This run uses the IHP SG13G2 PDK with a modified .lib file. The gates' delay, capacitance and power values were changed, so the results differ from those of the original IHP SG13G2. The other PDK files (.lef, .gds, wire RC) are unchanged.

### src/rtl/led_fade_pwm.sv
// led_fade_pwm: multi-channel LED dimmer. Each level ramps linearly toward a target and drives a
// glitch-free PWM output. Define FADE_GAMMA_EN to map level to duty through an approximate gamma-2 curve.
module led_fade_pwm #(
  parameter int unsigned CHANNELS = 3,
  parameter int unsigned PWM_BITS = 8,
  parameter int unsigned TICK_DIV = 50000
) (
  input  logic                         CLOCK_50,
  input  logic                         reset,
  input  logic [CHANNELS*PWM_BITS-1:0] target,
  input  logic [PWM_BITS-1:0]          step,
  input  logic                         load,
  output logic [CHANNELS*PWM_BITS-1:0] level,
  output logic [CHANNELS-1:0]          pwm_out,
  output logic                         busy,
  output logic                         done
);

  localparam int unsigned DIV_W = $clog2(TICK_DIV);
  localparam logic [DIV_W-1:0]    DIV_LOAD = DIV_W'(TICK_DIV - 1);
  localparam logic [PWM_BITS-1:0] LVL_MAX  = '1;
  localparam logic [PWM_BITS-1:0] CNT_LAST = LVL_MAX - PWM_BITS'(1);
`ifdef FADE_GAMMA_EN
  localparam int unsigned SQ_W = 2 * PWM_BITS;
`endif

  typedef enum logic {
    IDLE = 1'b0,
    FADE = 1'b1
  } state_t;

  state_t state_q;
  state_t state_d;

  logic [PWM_BITS-1:0] lvl_q       [CHANNELS];
  logic [PWM_BITS-1:0] lvl_d       [CHANNELS];
  logic [PWM_BITS-1:0] tgt_q       [CHANNELS];
  logic [PWM_BITS-1:0] tgt_d       [CHANNELS];
  logic [PWM_BITS-1:0] tgt_in      [CHANNELS];
  logic [PWM_BITS-1:0] duty_shadow [CHANNELS];
  logic [PWM_BITS-1:0] cmp         [CHANNELS];

  logic [PWM_BITS-1:0] step_q;
  logic [PWM_BITS-1:0] step_d;
  logic [PWM_BITS-1:0] pwm_cnt;
  logic [DIV_W-1:0]    div_q;
  logic                tick;
  logic                cnt_wrap;
  logic                all_eq;
  logic                done_d;

  // Move cur toward tgt by at most stp; the extra bit keeps the gap arithmetic free of wrap-around.
  function automatic logic [PWM_BITS-1:0] step_toward(
    input logic [PWM_BITS-1:0] cur,
    input logic [PWM_BITS-1:0] tgt,
    input logic [PWM_BITS-1:0] stp
  );
    logic [PWM_BITS:0] c;
    logic [PWM_BITS:0] t;
    logic [PWM_BITS:0] s;
    logic [PWM_BITS:0] gap;
    logic [PWM_BITS:0] res;
    c   = {1'b0, cur};
    t   = {1'b0, tgt};
    s   = {1'b0, stp};
    gap = '0;
    res = c;
    if (c < t) begin
      gap = t - c;
      res = c + ((s < gap) ? s : gap);
    end else if (c > t) begin
      gap = c - t;
      res = c - ((s < gap) ? s : gap);
    end
    return PWM_BITS'(res);
  endfunction

  // Level to PWM compare value.
  function automatic logic [PWM_BITS-1:0] duty_of(input logic [PWM_BITS-1:0] lvl);
`ifdef FADE_GAMMA_EN
    logic [SQ_W-1:0] sq;
    sq = SQ_W'(lvl) * SQ_W'(lvl);
    return (lvl == LVL_MAX) ? LVL_MAX : PWM_BITS'(sq >> PWM_BITS);
`else
    return lvl;
`endif
  endfunction

  for (genvar g = 0; g < int'(CHANNELS); g++) begin : g_pack
    assign tgt_in[g]                          = target[g*PWM_BITS +: PWM_BITS];
    assign level[g*PWM_BITS +: PWM_BITS]      = lvl_q[g];
  end

  assign tick     = (div_q == '0);
  assign cnt_wrap = (pwm_cnt == CNT_LAST);

  always_comb begin
    for (int i = 0; i < int'(CHANNELS); i++) begin
      cmp[i] = duty_of(lvl_q[i]);
    end
  end

  // State register
  always_ff @(posedge CLOCK_50) begin
    if (!reset) begin
      state_q <= IDLE;
    end else begin
      state_q <= state_d;
    end
  end

  // Next state, fade stepping and completion
  always_comb begin
    state_d = state_q;
    done_d  = 1'b0;
    step_d  = step_q;
    all_eq  = 1'b1;
    for (int i = 0; i < int'(CHANNELS); i++) begin
      lvl_d[i] = lvl_q[i];
      tgt_d[i] = tgt_q[i];
      if (lvl_q[i] != tgt_q[i]) begin
        all_eq = 1'b0;
      end
    end

    if (load) begin
      // Load wins over a coincident tick: latch only, no step this cycle.
      state_d = FADE;
      step_d  = (step == '0) ? PWM_BITS'(1) : step;
      for (int i = 0; i < int'(CHANNELS); i++) begin
        tgt_d[i] = tgt_in[i];
      end
    end else begin
      case (state_q)
        IDLE: begin
          state_d = IDLE;
        end
        FADE: begin
          if (all_eq) begin
            state_d = IDLE;
            done_d  = 1'b1;
          end else if (tick) begin
            for (int i = 0; i < int'(CHANNELS); i++) begin
              lvl_d[i] = step_toward(lvl_q[i], tgt_q[i], step_q);
            end
          end
        end
        default: begin
          state_d = IDLE;
        end
      endcase
    end
  end

  // Datapath, divider, PWM and registered outputs
  always_ff @(posedge CLOCK_50) begin
    if (!reset) begin
      for (int i = 0; i < int'(CHANNELS); i++) begin
        lvl_q[i]       <= '0;
        tgt_q[i]       <= '0;
        duty_shadow[i] <= '0;
      end
      step_q  <= PWM_BITS'(1);
      pwm_cnt <= '0;
      pwm_out <= '0;
      div_q   <= DIV_LOAD;
      busy    <= 1'b0;
      done    <= 1'b0;
    end else begin
      for (int i = 0; i < int'(CHANNELS); i++) begin
        lvl_q[i]   <= lvl_d[i];
        tgt_q[i]   <= tgt_d[i];
        pwm_out[i] <= (pwm_cnt < duty_shadow[i]);
        // Shadow only updates at the period boundary so a period never glitches.
        if (cnt_wrap) begin
          duty_shadow[i] <= cmp[i];
        end
      end
      step_q  <= step_d;
      pwm_cnt <= cnt_wrap ? '0 : pwm_cnt + PWM_BITS'(1);
      div_q   <= (load || tick) ? DIV_LOAD : div_q - DIV_W'(1);
      busy    <= (state_d == FADE);
      done    <= done_d;
    end
  end

endmodule

### config.mk
export PLATFORM = ihp-sg13g2
export DESIGN_NAME = led_fade_pwm
export DESIGN_NICKNAME = d
export VERILOG_FILES = /design/src/rtl/led_fade_pwm.sv
export SDC_FILE = /design/constraint.sdc
export NUM_CORES = 1
export LEC_CHECK = 0
export ABC_AREA = 1
export CAP_MARGIN = 25
export CORE_AREA = 18 18 169 172
export DETAILED_ROUTE_END_ITERATION = 8
export DIE_AREA = 0 0 187 190
export DONT_BUFFER_PORTS = 1
export HOLD_SLACK_MARGIN = 0.12
export LIB_FILES = /design/modified/sg13g2_stdcell_typ_1p20V_25C.lib
export PLACE_DENSITY_LB_ADDON = 0.05
export SLEW_MARGIN = 25
export SYNTH_ARGS = -nofsm -noshare
export SYNTH_HDL_FRONTEND = slang
export SYNTH_SLANG_ARGS = --single-unit
export TNS_END_PERCENT = 10
### constraint.sdc
create_clock -name CLOCK_50 -period 3 [get_ports CLOCK_50]
set_input_delay 0.6 -clock CLOCK_50 [delete_from_list [all_inputs] [get_ports CLOCK_50]]
set_output_delay 0.6 -clock CLOCK_50 [all_outputs]
set_load 0.02 [all_outputs]
### ihp-sg13g2_excerpts/config.mk
# Excerpt of ihp-sg13g2/config.mk
# A value set with ?= is a default, which the design's own settings replace.
export DONT_USE_CELLS += \
sg13g2_lgcp_1 \
sg13g2_sighold \
sg13g2_slgcp_1 \
sg13g2_dfrbp_2
export MIN_ROUTING_LAYER    ?= Metal2
export MAX_ROUTING_LAYER    ?= Metal5
### ihp-sg13g2_excerpts/tech.lef
# Excerpt of ihp-sg13g2/lef/sg13g2_tech.lef
LAYER Metal2
  TYPE ROUTING ;
  DIRECTION VERTICAL ;
  PITCH 0.48 ;
  WIDTH 0.20 ;
END Metal2
LAYER Metal3
  TYPE ROUTING ;
  DIRECTION HORIZONTAL ;
  PITCH 0.42 ;
  WIDTH 0.20 ;
END Metal3
LAYER Metal4
  TYPE ROUTING ;
  DIRECTION VERTICAL ;
  PITCH 0.48 ;
  WIDTH 0.20 ;
END Metal4
LAYER Metal5
  TYPE ROUTING ;
  DIRECTION HORIZONTAL ;
  PITCH 0.42 ;
  WIDTH 0.20 ;
END Metal5
# Excerpt of ihp-sg13g2/lef/sg13g2_stdcell.lef
SITE CoreSite
  CLASS CORE ;
  SIZE 0.48 BY 3.78 ;
END CoreSite
### ihp-sg13g2_excerpts/setRC.tcl
# Excerpt of ihp-sg13g2/setRC.tcl
# kohm/um and pF/um, for estimates until the routed wires are extracted.
set_layer_rc -layer Metal2 -resistance 2.53519E-03 -capacitance 1.69121E-04
set_layer_rc -layer Metal3 -resistance 1.54329E-03 -capacitance 1.82832E-04
set_layer_rc -layer Metal4 -resistance 6.31424E-04 -capacitance 1.66454E-04
set_layer_rc -layer Metal5 -resistance 6.84051E-04 -capacitance 8.57431E-05
set_wire_rc -signal -resistance 2.07259E-03 -capacitance 1.73072E-04
set_wire_rc -clock -resistance 2.48603E-03 -capacitance 1.44812E-04
### ihp-sg13g2_excerpts/modified/cells.lib
/* modified .lib (not the original values) */
/* Excerpt of the modified library that the flow read. It holds, for a selection of cell families,
   the type with the most total area after synthesis of the first run. Some cells of the worst setup
   path after layout of the first run are included. Some of that path's arcs have their delay table,
   with only the index points near the path's slews and loads. Of an arc's conditions, only those
   that set its delay on the path are kept. Further tables are examples, with their first few index
   points only. Everything else is left out. */
/* /design/modified/sg13g2_stdcell_typ_1p20V_25C.lib (modified) */
library (sg13g2_stdcell_typ_1p20V_25C) {
  delay_model : table_lookup;
  capacitive_load_unit (1,pf);
  leakage_power_unit : "1pW";
  time_unit : "1ns";
  voltage_unit : "1V";
  nom_voltage : 1.2;
  power_lut_template (POWER_7x7ds1) {
    variable_1 : input_transition_time;
    variable_2 : total_output_net_capacitance;
  }
  lu_table_template (TIMING_DELAY_7x7ds1) {
    variable_1 : input_net_transition;
    variable_2 : total_output_net_capacitance;
  }
  power_lut_template (passive_POWER_7x1ds1) {
    variable_1 : input_transition_time;
  }
  cell (sg13g2_a21oi_1) {
    area : 9.072;
    cell_leakage_power : 88.1473;
    pin (Y) {
      direction : "output";
      function : "!((A1*A2)+B1)";
      max_capacitance : 0.3;
      timing () {
        related_pin : "B1";
        timing_sense : negative_unate;
        timing_type : combinational;
        when : "(A1 * !A2)";
        cell_rise (TIMING_DELAY_7x7ds1) {
          index_1 ("0.0186, 0.0966");
          index_2 ("0.001, 0.0234, 0.039");
          values ( \
            "0.0362865, 0.145863, 0.220137", \
            "0.0586088, 0.174758, 0.249235" \
          );
        }
      }
    }
    pin (A1) {
      direction : "input";
      capacitance : 0.00355643;
    }
    pin (A2) {
      direction : "input";
      capacitance : 0.0035984;
    }
    pin (B1) {
      direction : "input";
      capacitance : 0.00339638;
    }
  }
  cell (sg13g2_and2_1) {
    area : 9.072;
    cell_leakage_power : 136.234;
    pin (X) {
      direction : "output";
      function : "(A*B)";
      max_capacitance : 0.3;
      timing () {
        related_pin : "A";
        timing_sense : positive_unate;
        timing_type : combinational;
        cell_fall (TIMING_DELAY_7x7ds1) {
          index_1 ("0.0186, 0.0966, 0.174");
          index_2 ("0.001, 0.0234");
          values ( \
            "0.0304455, 0.0606409", \
            "0.0485663, 0.0795145", \
            "0.0598606, 0.0916742" \
          );
        }
      }
    }
    pin (A) {
      direction : "input";
      capacitance : 0.00325448;
    }
    pin (B) {
      direction : "input";
      capacitance : 0.00324623;
    }
  }
  cell (sg13g2_buf_8) {
    area : 23.5872;
    cell_leakage_power : 893.57;
    pin (X) {
      direction : "output";
      function : "A";
      max_capacitance : 2.4;
      timing () {
        related_pin : "A";
        timing_sense : positive_unate;
        timing_type : combinational;
        cell_rise (TIMING_DELAY_7x7ds1) {
          index_1 ("0.0186, 0.0966");
          index_2 ("0.001, 0.1872, 0.312");
          values ( \
            "0.0346396, 0.0798008, 0.106998", \
            "0.0580807, 0.103971, 0.131076" \
          );
        }
      }
    }
    pin (A) {
      direction : "input";
      capacitance : 0.0128487;
    }
  }
  cell (sg13g2_dfrbpq_1) {
    area : 48.9888;
    cell_leakage_power : 464.57;
    pin (Q) {
      direction : "output";
      function : "IQ";
      max_capacitance : 0.3;
      timing () {
        related_pin : "CLK";
        timing_sense : non_unate;
        timing_type : rising_edge;
        cell_rise (TIMING_DELAY_7x7ds1) {
          index_1 ("0.0186, 0.0966");
          index_2 ("0.0234, 0.039, 0.0648");
          values ( \
            "0.135149, 0.161572, 0.205413", \
            "0.158418, 0.184912, 0.228534" \
          );
        }
      }
    }
    pin (CLK) {
      direction : "input";
      capacitance : 0.0034898;
      internal_power () {
        rise_power (passive_POWER_7x1ds1) {
          index_1 ("0.0186, 0.0966");
          values ( \
            "0.0114887, 0.0110869" \
          );
        }
      }
    }
    pin (D) {
      direction : "input";
      capacitance : 0.00178872;
    }
    pin (RESET_B) {
      direction : "input";
      capacitance : 0.00640919;
    }
    ff (IQ,IQN) {
      clear : "RESET_B'";
      clocked_on : "CLK";
      next_state : "D";
    }
  }
  cell (sg13g2_inv_1) {
    area : 5.4432;
    cell_leakage_power : 56.7029;
    pin (Y) {
      direction : "output";
      function : "!(A)";
      max_capacitance : 0.3;
      timing () {
        related_pin : "A";
        timing_sense : negative_unate;
        timing_type : combinational;
        cell_fall (TIMING_DELAY_7x7ds1) {
          index_1 ("0.0186, 0.0966, 0.174");
          index_2 ("0.001, 0.0234");
          values ( \
            "0.0107373, 0.03896", \
            "0.0214295, 0.063639", \
            "0.0272197, 0.0820233" \
          );
        }
      }
    }
    pin (A) {
      direction : "input";
      capacitance : 0.00435852;
    }
  }
  cell (sg13g2_nand2_1) {
    area : 7.2576;
    cell_leakage_power : 96.6823;
    pin (Y) {
      direction : "output";
      function : "!(A*B)";
      max_capacitance : 0.3;
      internal_power () {
        related_pin : "B";
        rise_power (POWER_7x7ds1) {
          index_1 ("0.0186, 0.0966, 0.174");
          index_2 ("0.001, 0.0234, 0.039");
          values ( \
            "0.0015537, 0.00167122, 0.00165156", \
            "0.00143219, 0.00156279, 0.00156693", \
            "0.00152486, 0.00151367, 0.00154323" \
          );
        }
      }
    }
    pin (A) {
      direction : "input";
      capacitance : 0.00415574;
    }
    pin (B) {
      direction : "input";
      capacitance : 0.00428849;
    }
  }
  cell (sg13g2_nand2_2) {
    area : 10.8864;
    pin (Y) {
      direction : "output";
      function : "!(A*B)";
      max_capacitance : 0.6;
      timing () {
        related_pin : "A";
        timing_sense : negative_unate;
        timing_type : combinational;
        cell_fall (TIMING_DELAY_7x7ds1) {
          index_1 ("0.0186, 0.0966");
          index_2 ("0.001, 0.0468, 0.078");
          values ( \
            "0.0194313, 0.0899409, 0.136489", \
            "0.0340649, 0.118919, 0.166034" \
          );
        }
      }
    }
    pin (A) {
      direction : "input";
      capacitance : 0.00805193;
    }
    pin (B) {
      direction : "input";
      capacitance : 0.00822691;
    }
  }
  cell (sg13g2_nor2_1) {
    area : 7.2576;
    cell_leakage_power : 74.6312;
    pin (Y) {
      direction : "output";
      function : "!(A+B)";
      max_capacitance : 0.3;
      timing () {
        related_pin : "B";
        timing_sense : negative_unate;
        timing_type : combinational;
        cell_fall (TIMING_DELAY_7x7ds1) {
          index_1 ("0.0966, 0.174");
          index_2 ("0.001, 0.0234");
          values ( \
            "0.0345572, 0.0958248", \
            "0.0436349, 0.123326" \
          );
        }
      }
    }
    pin (A) {
      direction : "input";
      capacitance : 0.00416573;
    }
    pin (B) {
      direction : "input";
      capacitance : 0.00399911;
    }
  }
  cell (sg13g2_o21ai_1) {
    area : 9.072;
    cell_leakage_power : 201.358;
    pin (Y) {
      direction : "output";
      function : "!((A1+A2)*B1)";
      max_capacitance : 0.3;
      timing () {
        related_pin : "A2";
        timing_sense : negative_unate;
        timing_type : combinational;
        cell_rise (TIMING_DELAY_7x7ds1) {
          index_1 ("0.0186, 0.0966");
          index_2 ("0.001, 0.0234");
          values ( \
            "0.0421083, 0.155782", \
            "0.0632861, 0.181434" \
          );
        }
      }
      internal_power () {
        related_pin : "B1";
        rise_power (POWER_7x7ds1) {
          index_1 ("0.0186, 0.0966");
          index_2 ("0.001, 0.0234");
          values ( \
            "0.00165709, 0.00215961", \
            "0.00150703, 0.00192866" \
          );
        }
      }
    }
    pin (A1) {
      direction : "input";
      capacitance : 0.00364127;
    }
    pin (A2) {
      direction : "input";
      capacitance : 0.00360785;
    }
    pin (B1) {
      direction : "input";
      capacitance : 0.0034664;
    }
  }
  cell (sg13g2_or3_1) {
    area : 12.7008;
    cell_leakage_power : 140.211;
    pin (X) {
      direction : "output";
      function : "(A+B+C)";
      max_capacitance : 0.3;
      timing () {
        related_pin : "A";
        timing_sense : positive_unate;
        timing_type : combinational;
        cell_rise (TIMING_DELAY_7x7ds1) {
          index_1 ("0.0186, 0.0966, 0.174");
          index_2 ("0.001, 0.0234, 0.039");
          values ( \
            "0.0367971, 0.0753523, 0.100267", \
            "0.0601019, 0.0988819, 0.123774", \
            "0.0759462, 0.115349, 0.140219" \
          );
        }
      }
    }
    pin (A) {
      direction : "input";
      capacitance : 0.00360598;
    }
    pin (B) {
      direction : "input";
      capacitance : 0.00351341;
    }
    pin (C) {
      direction : "input";
      capacitance : 0.00334028;
    }
  }
  cell (sg13g2_tiehi) {
    area : 7.2576;
    cell_leakage_power : 84.7765;
    pin (L_HI) {
      direction : "output";
      function : "1";
    }
  }
  cell (sg13g2_xnor2_1) {
    area : 14.5152;
    cell_leakage_power : 186.976;
    pin (Y) {
      direction : "output";
      function : "!(A^B)";
      max_capacitance : 0.3;
    }
    pin (A) {
      direction : "input";
      capacitance : 0.00584666;
    }
    pin (B) {
      direction : "input";
      capacitance : 0.00529184;
    }
  }
  cell (sg13g2_xor2_1) {
    area : 14.5152;
    pin (X) {
      direction : "output";
      function : "(A^B)";
      max_capacitance : 0.3;
      timing () {
        related_pin : "B";
        timing_sense : positive_unate;
        timing_type : combinational;
        when : "!A";
        cell_rise (TIMING_DELAY_7x7ds1) {
          index_1 ("0.0186, 0.0966, 0.174");
          index_2 ("0.001, 0.0234, 0.039");
          values ( \
            "0.0434181, 0.117941, 0.169486", \
            "0.0615821, 0.137365, 0.189346", \
            "0.0739314, 0.149758, 0.201733" \
          );
        }
      }
    }
    pin (A) {
      direction : "input";
      capacitance : 0.00597508;
    }
    pin (B) {
      direction : "input";
      capacitance : 0.00534103;
    }
  }
}
# results with the modified .lib
======== Yosys cells after proc, flatten, opt, wreduce, memory -nomap -nowiden ========
Memories as Yosys holds them, arrays and structs flattened.
Index checks and enable logic that the tools add are counted.
word-level totals
  register bits after elaboration ......... 37
  RAM bits ................................ 72
  input port bits ......................... 35
  output and inout bits ................... 29
  logic and storage cells ................. 98
  memories ................................ 3
memories
  name         depth  bits a word  read ports  clocked after Yosys merged registers in  wr ports  line  RTL
  duty_shadow  3      8            3           0                                        3         40    logic [PWM_BITS-1:0] duty_shadow [CHANNELS];
  lvl_q        3      8            3           0                                        3         35    logic [PWM_BITS-1:0] lvl_q [CHANNELS];
  tgt_q        3      8            3           0                                        3         37    logic [PWM_BITS-1:0] tgt_q [CHANNELS];
cells by class
  add/subtract/negate cells ............... 14
  magnitude comparators ................... 15
  equality and inequality tests ........... 4
  multiplexer cells ....................... 39
  bitwise operators ....................... 11
  reductions and logical operators ........ 6
operator list
  kind                                                 number
  2-to-1 mux 8 bit                                     22
  2-to-1 mux 24 bit                                    5
  < comparator 8 x 9 -> 1 bit                          6
  subtractor 8 x 8 -> 9 bit                            6
  < comparator 8 bit                                   6
  adder 8 bit                                          3
  greater-than comparator 8 bit                        3
  inequality test 8 bit                                3
  subtractor 8 bit                                     3
  zero test 16 bit                                     1
  subtractor 16 x 1 -> 16 bit (second input constant)  1
  2-to-1 mux 1 bit                                     11
  bitwise OR 1 bit                                     9
  adder 8 x 1 -> 8 bit (second input constant)         1
  equality test 8 bit (second input constant)          1
  zero test 8 bit                                      1
  OR reduction 2 bit                                   2
  OR reduction 3 bit                                   1
  inverter 1 bit                                       2
  one-hot mux 1 bit (2 select lines)                   1
  logical OR 1 bit                                     1

======== Longest topological paths before layout ========
Gate-level depths: netlist of the first run.
An unclocked memory read counts as a cell.
  word-level depth ........................ 12
  gate-level depth with buffers ........... 35
  depth with buffers taken out ............ 34

======== Least setup slack after synthesis of the first run ========
Ideal clock, no wire load.
  path type ............................... flip-flop to flip-flop
  from .................................... memory lvl_q[0][2]
  to ...................................... memory lvl_q[0][7]
  setup time .............................. 0.070 ns
  arrival ................................. 1.713 ns
  required time ........................... 2.930 ns
  path slack .............................. 1.218 ns
  stages on the path, launching flop included .. 33
  path buffers ............................ 1
  period minus slack after synthesis ...... 1.782 ns
  path through ............................ dfrbpq_1 > xnor2_1 > nand3_1 > nand2_2 > nand2_1 > nand2_2 > nand2_1 > nand2_1 > xnor2_1 > nand2_1 > and3_1 > nand2_2 > nand2_2 > buf_4 > nand2_1 > nand2_2 > nand3_1 > nor2b_2 > nand2_1 > inv_1 > nor2_1 > o21ai_1 > o21ai_1 > xnor2_1 > nand2_1 > nand2_2 > nand2_2 > nand2_2 > nand2_1 > nand2_2 > xnor2_1 > nand2_1 > and2_1
RTL lines
  what         line
  from (decl)  35

======== Cells and area after synthesis of the first run, for the excerpt's cell types ========
cells by type
  library cell      number  area (sq um)
  dfrbpq_1          109     5339.8
  nand2_1           283     2053.9
  o21ai_1           172     1560.4
  xnor2_1           83      1204.8
  inv_1             139     756.6
  nor2_1            91      660.4
  a21oi_1           70      635.0
  nand2_2           48      522.5
  and2_1            21      190.5
  xor2_1            12      174.2
  buf_8             7       165.1
  or3_1             1       12.7
  tiehi             1       7.3
  other types (20)  227     2272.8
  all cells         1264    15556.1

======== Cell delays on the worst setup path of the routed design of the first run ========
With extracted wires. A load is pins plus wire; the timer also models wire resistance, so a delay can differ from the table's value at that load.
start of the path
  path type ............................... flip-flop to flip-flop
  clock arrival at the launching flip-flop .. 0.2108 ns
arc by arc
  library cell      timing arc  transitions   input wire delay (ns)  input slew (ns)  output load (pF)  cell delay (ns)  arrival at the output (ns)
  dfrbpq_1          CLK -> Q    rise -> rise  0.0000                 0.0187           0.0528            0.1845           0.3952
  xnor2_1           B -> Y      rise -> rise  0.0008                 0.1333           0.0285            0.1520           0.5480
  inv_1             A -> Y      rise -> fall  0.0003                 0.1510           0.0086            0.0429           0.5912
  nor2_1            A -> Y      fall -> rise  0.0000                 0.0300           0.0143            0.0988           0.6900
  nand2_1           B -> Y      rise -> fall  0.0000                 0.1090           0.0086            0.0688           0.7589
  nand2_2           A -> Y      fall -> rise  0.0001                 0.0468           0.0191            0.0395           0.7986
  xor2_1            B -> X      rise -> rise  0.0003                 0.0378           0.0171            0.1017           0.9005
  nor2_1            B -> Y      rise -> fall  0.0002                 0.0970           0.0038            0.0422           0.9429
  a21oi_1           B1 -> Y     fall -> rise  0.0000                 0.0299           0.0056            0.0623           1.0052
  nand2_1           B -> Y      rise -> fall  0.0000                 0.0594           0.0096            0.0601           1.0654
  nand3_1           A -> Y      fall -> rise  0.0002                 0.0470           0.0159            0.0568           1.1224
  nand2_2           B -> Y      rise -> fall  0.0002                 0.0585           0.0324            0.0828           1.2054
  [... 4 more ...]  --          --            --                     --               --                --               --
  and2_2            A -> X      rise -> rise  0.0001                 0.0939           0.0140            0.0753           1.6975
  a21oi_1           A1 -> Y     rise -> fall  0.0001                 0.0254           0.0046            0.0469           1.7445
  o21ai_1           A2 -> Y     fall -> rise  0.0000                 0.0485           0.0059            0.0754           1.8199
  nand3_1           A -> Y      rise -> fall  0.0001                 0.0683           0.0127            0.0946           1.9146
  xnor2_1           B -> Y      fall -> rise  0.0002                 0.0901           0.0160            0.0966           2.0113
  nand2_2           B -> Y      rise -> fall  0.0001                 0.0932           0.0088            0.0527           2.0641
  nand2_2           A -> Y      fall -> rise  0.0001                 0.0308           0.0178            0.0342           2.0984
  nand2_2           A -> Y      rise -> fall  0.0002                 0.0366           0.0066            0.0317           2.1303
  nand2_1           A -> Y      fall -> rise  0.0001                 0.0277           0.0060            0.0279           2.1583
  xnor2_1           B -> Y      rise -> rise  0.0000                 0.0275           0.0048            0.0482           2.2066
  nand2_1           A -> Y      rise -> fall  0.0000                 0.0425           0.0057            0.0406           2.2472
  and2_1            A -> X      fall -> fall  0.0001                 0.0327           0.0024            0.0357           2.2829
at the end point
  arrival ................................. 2.2829 ns
  required time ........................... 3.1502 ns
  path slack .............................. 0.8673 ns

# results with the modified .lib
==> impl_metrics.ini, run 1 <==
[status]
run_status = finished with violations
violations = fanout limit

[floorplanning]
die_y_um = 190
n_tap_cell = 0
io_pins = 64
start_util_pct = 68.26
dieArea_um2 = 35530
dieWidth_um = 187
core_area_um2 = 22790
rows = 40

[cts]
clockRootBuffer = buf_8
cts_buffers = 17
cts_num_sinks = 109
clk_latency_ps = 220
clockBufferDepth = 2
cts_hold_buf = 0
cts.htree.levels = 4
cts_tree = built
clk_pin_slew_ps = 20
ctsResizeCount = 0
cts_setup_buffers = 0

[place]
dp.cells = 1379
dpl.hpwl_um = 25280
dpl_cell_area_um2 = 16230
io_buffers = 0
place.gp.congestion = 0.5265

[drt]
wire_per_inst_um = 22.07
drt_wl_total_um = 30880
via_count = 8224
drtIter0Drc = 597
drtPass1Iterations = 5
routed_via_density = 5.878
drc = 0
ant_nets = 0

[worst_setup_path]
critPathLaunchType = register
worstPathArrival_ps = 2280
worstPathMaxFanout = 7
critPathRequiredTime_ps = 3150
max_stage_delay_ps = 180
cp_num_buf_inv = 2
critPathCaptureType = register
crit_slowest_cell = dfrbpq_1
crit_type = register to register
critical_path.top_delay_family = simple AND/OR/NAND/NOR gates

[cells_and_area]
fillCellCount = 1137
fin_area_um2 = 17000
syn2layout_area_growth_pct = 9.295
stdcell_count = 1399
fin_nets = 1433
drive_gt1_share_pct = 8.292
diodes = 0

[power]
switchingPower_uw = 1179
p_total_uw = 4170
ir_drop_uv = 3975
pwr-share-comb_pct = 22.2
power_per_cell_area_nw_per_um2 = 245.2
swShare_pct = 28.27
seq_power_share_pct = 50.3
p_int_uw = 2990
p_clk_share_pct = 27.5
p_leak_uw = 0.5699

[sta]
setup_viol = 0
hold_violations = 0
drv_slew = 0
slew_headroom_pct = 85.14
finalSetupTns_ps = 0
skew_ps = 11.35
max_freq_mhz = 468.9
rsz0062_at_grt = no
period_share_pct = 71.09
drv_fanout = 1
min_period_ps = 2133
tightest_slew_ps = 372.6

[global_routing]
grtUsageTotal_pct = 11.80
antenna_found_initial = 0
grt.overflow.total = 0
grt_max_degree = 27
grt_pass1_vias = 7884
grt_pass1_wl_um = 48840

[logic_synthesis]
ys_types = 33
avgSynthCellArea_um2 = 12.31
synth_seq_area_share_pct = 34.33
syn_inst = 1264
syn_area_um2 = 15560
yosysWarningCount = 3
synth_seq_cells = 109
ys.flop_type = dfrbpq_1

[job]
maxCapViolCount = 0

[hold_path]
worstHoldPathType = register to register
==> metal layers <==
layer / up-vias / routed length, um / track usage [%]
Metal2: 3634 / 15330 / 28.53
Metal1: 4285 / - / -
Metal4: 10 / 1707 / 0.1477
Metal5: - / 74 / 0
Metal3: 295 / 13760 / 19.36
==> cells in the mapped netlist, types with 6 or more instances <==
| cell type | n | area [um2] |
|---|---|---|
| nand2_1 | 283 | 2054 |
| o21ai_1 | 172 | 1560 |
| inv_1 | 139 | 756.6 |
| dfrbpq_1 | 109 | 5340 |
| nor2_1 | 91 | 660.4 |
| xnor2_1 | 83 | 1205 |
| a21oi_1 | 70 | 635.0 |
| nand3_1 | 54 | 489.9 |
| nand2_2 | 48 | 522.5 |
| nand2b_1 | 40 | 362.9 |
| and2_1 | 21 | 190.5 |
| buf_1 | 18 | 130.6 |
| a22oi_1 | 16 | 173.6 |
| inv_2 | 15 | 108.9 |
| and3_1 | 13 | 165.1 |
| xor2_1 | 12 | 174.2 |
| nor2_2 | 10 | 108.9 |
| nor3_1 | 10 | 90.72 |
| nand2b_2 | 8 | 116.1 |
| buf_4 | 7 | 101.6 |
| buf_8 | 7 | 165.1 |
| nand3b_1 | 7 | 88.91 |
| nor2b_1 | 6 | 54.43 |
==> area by class of cell <==
cell class / count / area [um2] / area share (%)
multi-input combinational: 965 / 8914 / 52.43
timing repair buffer: 39 / 283.0 / 1.665
inverter: 157 / 898.1 / 5.282
tie: 109 / 791.1 / 4.653
sequential: 109 / 5340 / 31.41
clock buffer: 20 / 776.6 / 4.567
==> placed cells by master (no fill, tap or decap), types with 8 or more instances in the layout <==
cell type	instances
a21oi_1	70
a22oi_1	16
and2_1	21
and3_1	13
buf_1	39
buf_16	16
dfrbpq_1	109
inv_1	139
inv_2	15
nand2_1	283
nand2_2	48
nand2b_1	40
nand2b_2	8
nand3_1	54
nor2_1	91
nor2_2	10
nor3_1	10
o21ai_1	172
tiehi	109
xnor2_1	83
xor2_1	12
==> power groups by stage <==
| stage | logic [uW] | registers (uW) | clock network [uW] |
|---|---|---|---|
| floorplan | 777 | 2100 | 0 |
| global placement | 890 | 2110 | 0 |
| detailed placement | 906 | 2110 | 0 |
| CTS | 913 | 2100 | 1170 |
| global route | 1020 | 2100 | 1220 |
| finish | 927 | 2100 | 1150 |
==> logic make-up after synthesis <==
family | synth area share [%]
and+or+nand+nor | 32.67
AOI/OAI and AO/OA | 15.77
buffers and inverters | 8.328
DFF | 34.33
xor gates and xnor gates | 8.864
other | 0.04665
==> worst min-delay path, delay by kind of cell, from the launching register on <==
kind | cells | cell delay, ps
AO/OA/AOI/OAI | 1 | 30
AND/OR/NAND/NOR | 1 | 30
flip-flops | 1 | 110
==> sequential cells by signal (all words and copies together), names as in the netlist <==
name         cells
busy             1
div_q           16
done             1
duty_shadow     24
lvl_q           24
pwm_cnt          8
pwm_out          3
step_q           8
tgt_q           24
==> worst paths after layout <==
check	depth (start not counted)	start	end	slack [ps]
worst min-delay path	2	duty_shadow[0][22]	duty_shadow[0][22]	180
worst max register to register	27	lvl_q[0][18]	lvl_q[0][23]	870
worst max-delay path	27	lvl_q[0][18]	lvl_q[0][23]	870
worst min register to register	2	duty_shadow[0][22]	duty_shadow[0][22]	180
==> metrics by stage <==
| step | hold WS, ps | utilization (%) | setup slack [ps] |
|---|---|---|---|
| floorplan | 170.2 | - | 1218 |
| global placement | 181.1 | 71.20 | 951.3 |
| detailed placement | 181.1 | 71.20 | 896.5 |
| CTS | 185.0 | 74.61 | 910.1 |
| global route | 191.7 | 74.61 | 619.2 |
| finish | 184.4 | 74.61 | 867.3 |
No activity file was read; power rests on OpenSTA's default activity.
==> run 2: changes to the inputs <==
CORE_AREA = 18 18 182 185   (was 18 18 169 172)
DIE_AREA = 0 0 200 203   (was 0 0 187 190)
clock period = 1.86 ns   (was 3 ns; I/O delays follow)
# results with the modified .lib
==> run 2 against run 1 <==
Worst setup slack got worse by 910 ps; highest routed layer unchanged; routed wire length grew 7.0%; combinational power up 82%; register-to-register slack got worse by 910 ps; the flow finishes with violations (fanout limit, setup timing); global-route usage fell by 1.2 points; clock skew increased by 12 ps; critical path type unchanged; via count increased by 4.3%; cell count rose by 12%; non-clock buffer count is 163 higher; sequential power up 61%.
==> impl_metrics.ini, run 2 (synthesized netlist as in run 1, its figures left out) <==
[cts]
cts_num_sinks = 109
cts_buffers = 17
clockBufferDepth = 2
cts_hold_buf = 0
cts_tree = built
clk_latency_ps = 230
cts.htree.levels = 4
clk_pin_slew_ps = 20
clockRootBuffer = buf_8

[global_routing]
grtUsageTotal_pct = 10.56
antenna_found_initial = 0
grt_pass1_vias = 8212
grt.overflow.total = 0
grt_max_degree = 27
grt_pass1_wl_um = 50310

[floorplanning]
core_area_um2 = 26600
io_pins = 64
rows = 43
n_tap_cell = 0
dieArea_um2 = 40600
die_y_um = 203
dieWidth_um = 200
start_util_pct = 58.47

[power]
swShare_pct = 28.92
power_per_cell_area_nw_per_um2 = 375.5
p_clk_share_pct = 26.8
p_leak_uw = 0.7719
pwr-share-comb_pct = 24.4
ir_drop_uv = 7299
switchingPower_uw = 2003
seq_power_share_pct = 48.8
p_total_uw = 6924
p_int_uw = 4921

[sta]
slew_headroom_pct = 89.03
hold_violations = 0
rsz0062_at_grt = yes
period_share_pct = 102.4
layout_setup_ws_ps = -45.29
max_freq_mhz = 524.9
min_period_ps = 1905
drv_fanout = 1
setup_viol = 3
skew_ps = 23.69
tightest_slew_ps = 274.9
drv_slew = 0

[worst_setup_path]
max_stage_delay_ps = 120
cp_common_cell = nand2_2
worstPathMaxFanout = 5
critPathCaptureType = register
worstPathArrival_ps = 2060
r2r_start = lvl_q[0][17]
crit_slowest_cell = dfrbpq_2
critPathLaunchType = register
critPathRequiredTime_ps = 2020
crit_type = register to register
cp-startpoint = lvl_q[0][17]

[drt]
routed_via_density = 5.490
via_count = 8576
drc = 0
wire_per_inst_um = 21.16
drtIter0Drc = 430
drt_wl_total_um = 33050
drtPass1Iterations = 4
ant_nets = 0

[cells_and_area]
syn2layout_area_growth_pct = 18.52
top_regs = duty_shadow x24, lvl_q x24, tgt_q x24
regArea_um2 = 5362
layout_commonest_cell = nand2_1
multi_input_area_um2 = 9077
diodes = 0
drive_gt1_share_pct = 12.16
final_cell_mix = 258 x nand2_1, 185 x buf_1, 172 x o21ai_1
fin_util_pct = 69.30
fin_nets = 1596
fillCellCount = 1454

[hold_path]
worstHoldPathType = register to register
min_from = div_q[0]

[job]
maxCapViolCount = 0

[place]
io_buffers = 0
dpl.hpwl_um = 26330
place.gp.congestion = 0.5426

[status]
violations = fanout limit, setup timing
run_status = finished with violations
==> run 2: cell types whose count changed in the layout (fill, tap and decap cells not counted), sizes merged <==
cell / delta
buf: +163
==> run 2: routing by layer <==
layer   wire length (um)  part of all wire [%]  vias up  global-route usage, %
Metal1                 -                     -     4612                      -
Metal2             16990                    51     3758                  24.70
Metal3             14840                    45      196                  18.09
Metal4              1190                   3.6       10                      0
Metal5                27                 0.082        -                      0
==> run 2: worst paths after layout <==
kind / endpoint / slack, ps / cells past startpoint
worst max-delay path: lvl_q[0][23] / -50 / 31
worst min-delay path: div_q[0] / 180 / 1
worst max register to register: lvl_q[0][23] / -50 / 31
worst min register to register: div_q[0] / 180 / 1
==> run 2: cell type report <==
class | count | share of cell area [%]
flip-flops and latches | 109 | 29.08
tie cells | 109 | 4.291
clock buffers | 20 | 4.212
inverters | 157 | 4.901
repair buffers | 202 | 8.286
multi-input cells | 965 | 49.23
==> run 2: critical path, delay by kind of cell (launching register included) <==
family | cells | cell delay (ps)
AOI/OAI and AO/OA | 2 | 220
xor gates and xnor gates | 5 | 410
buffers and inverters | 1 | 60
DFF | 1 | 120
and+or+nand+nor | 23 | 1010
==> run 2: repair_timing <==
item | in CTS | in global routing
resized for setup | 10 | 56
setup buffers | 12 | 47
pin swaps | 11 | 47
setup endpoints to repair | 21 | 24
==> run 2: metrics by stage <==
| stage | instance area, um2 | setup TNS [ps] | std cells | worst slack, ps | hold WS (ps) |
|---|---|---|---|---|---|
| 6_report | 18440 | -66.23 | 1562 | -45.29 | 181.4 |
| 5_1_grt | 18440 | -1556 | 1562 | -166.5 | 149.1 |
| 4_1_cts | 17930 | -6.781 | 1517 | -6.781 | 173.9 |
| 3_5_place_dp | 17020 | -102.3 | 1485 | -22.20 | 181.6 |
| 3_3_place_gp | 17020 | 0 | 1485 | 17.08 | 179.3 |
| 2_1_floorplan | 16340 | 0 | 1372 | 77.72 | 170.2 |
==> run 2: power by group through the flow <==
stage	registers [uW]	logic [uW]	clock network, uW
after detailed placement	3400	1540	0
after global routing	3380	1850	1980
after floorplan	3380	1250	0
after global placement	3390	1520	0
final	3380	1690	1850
after CTS	3380	1580	1890
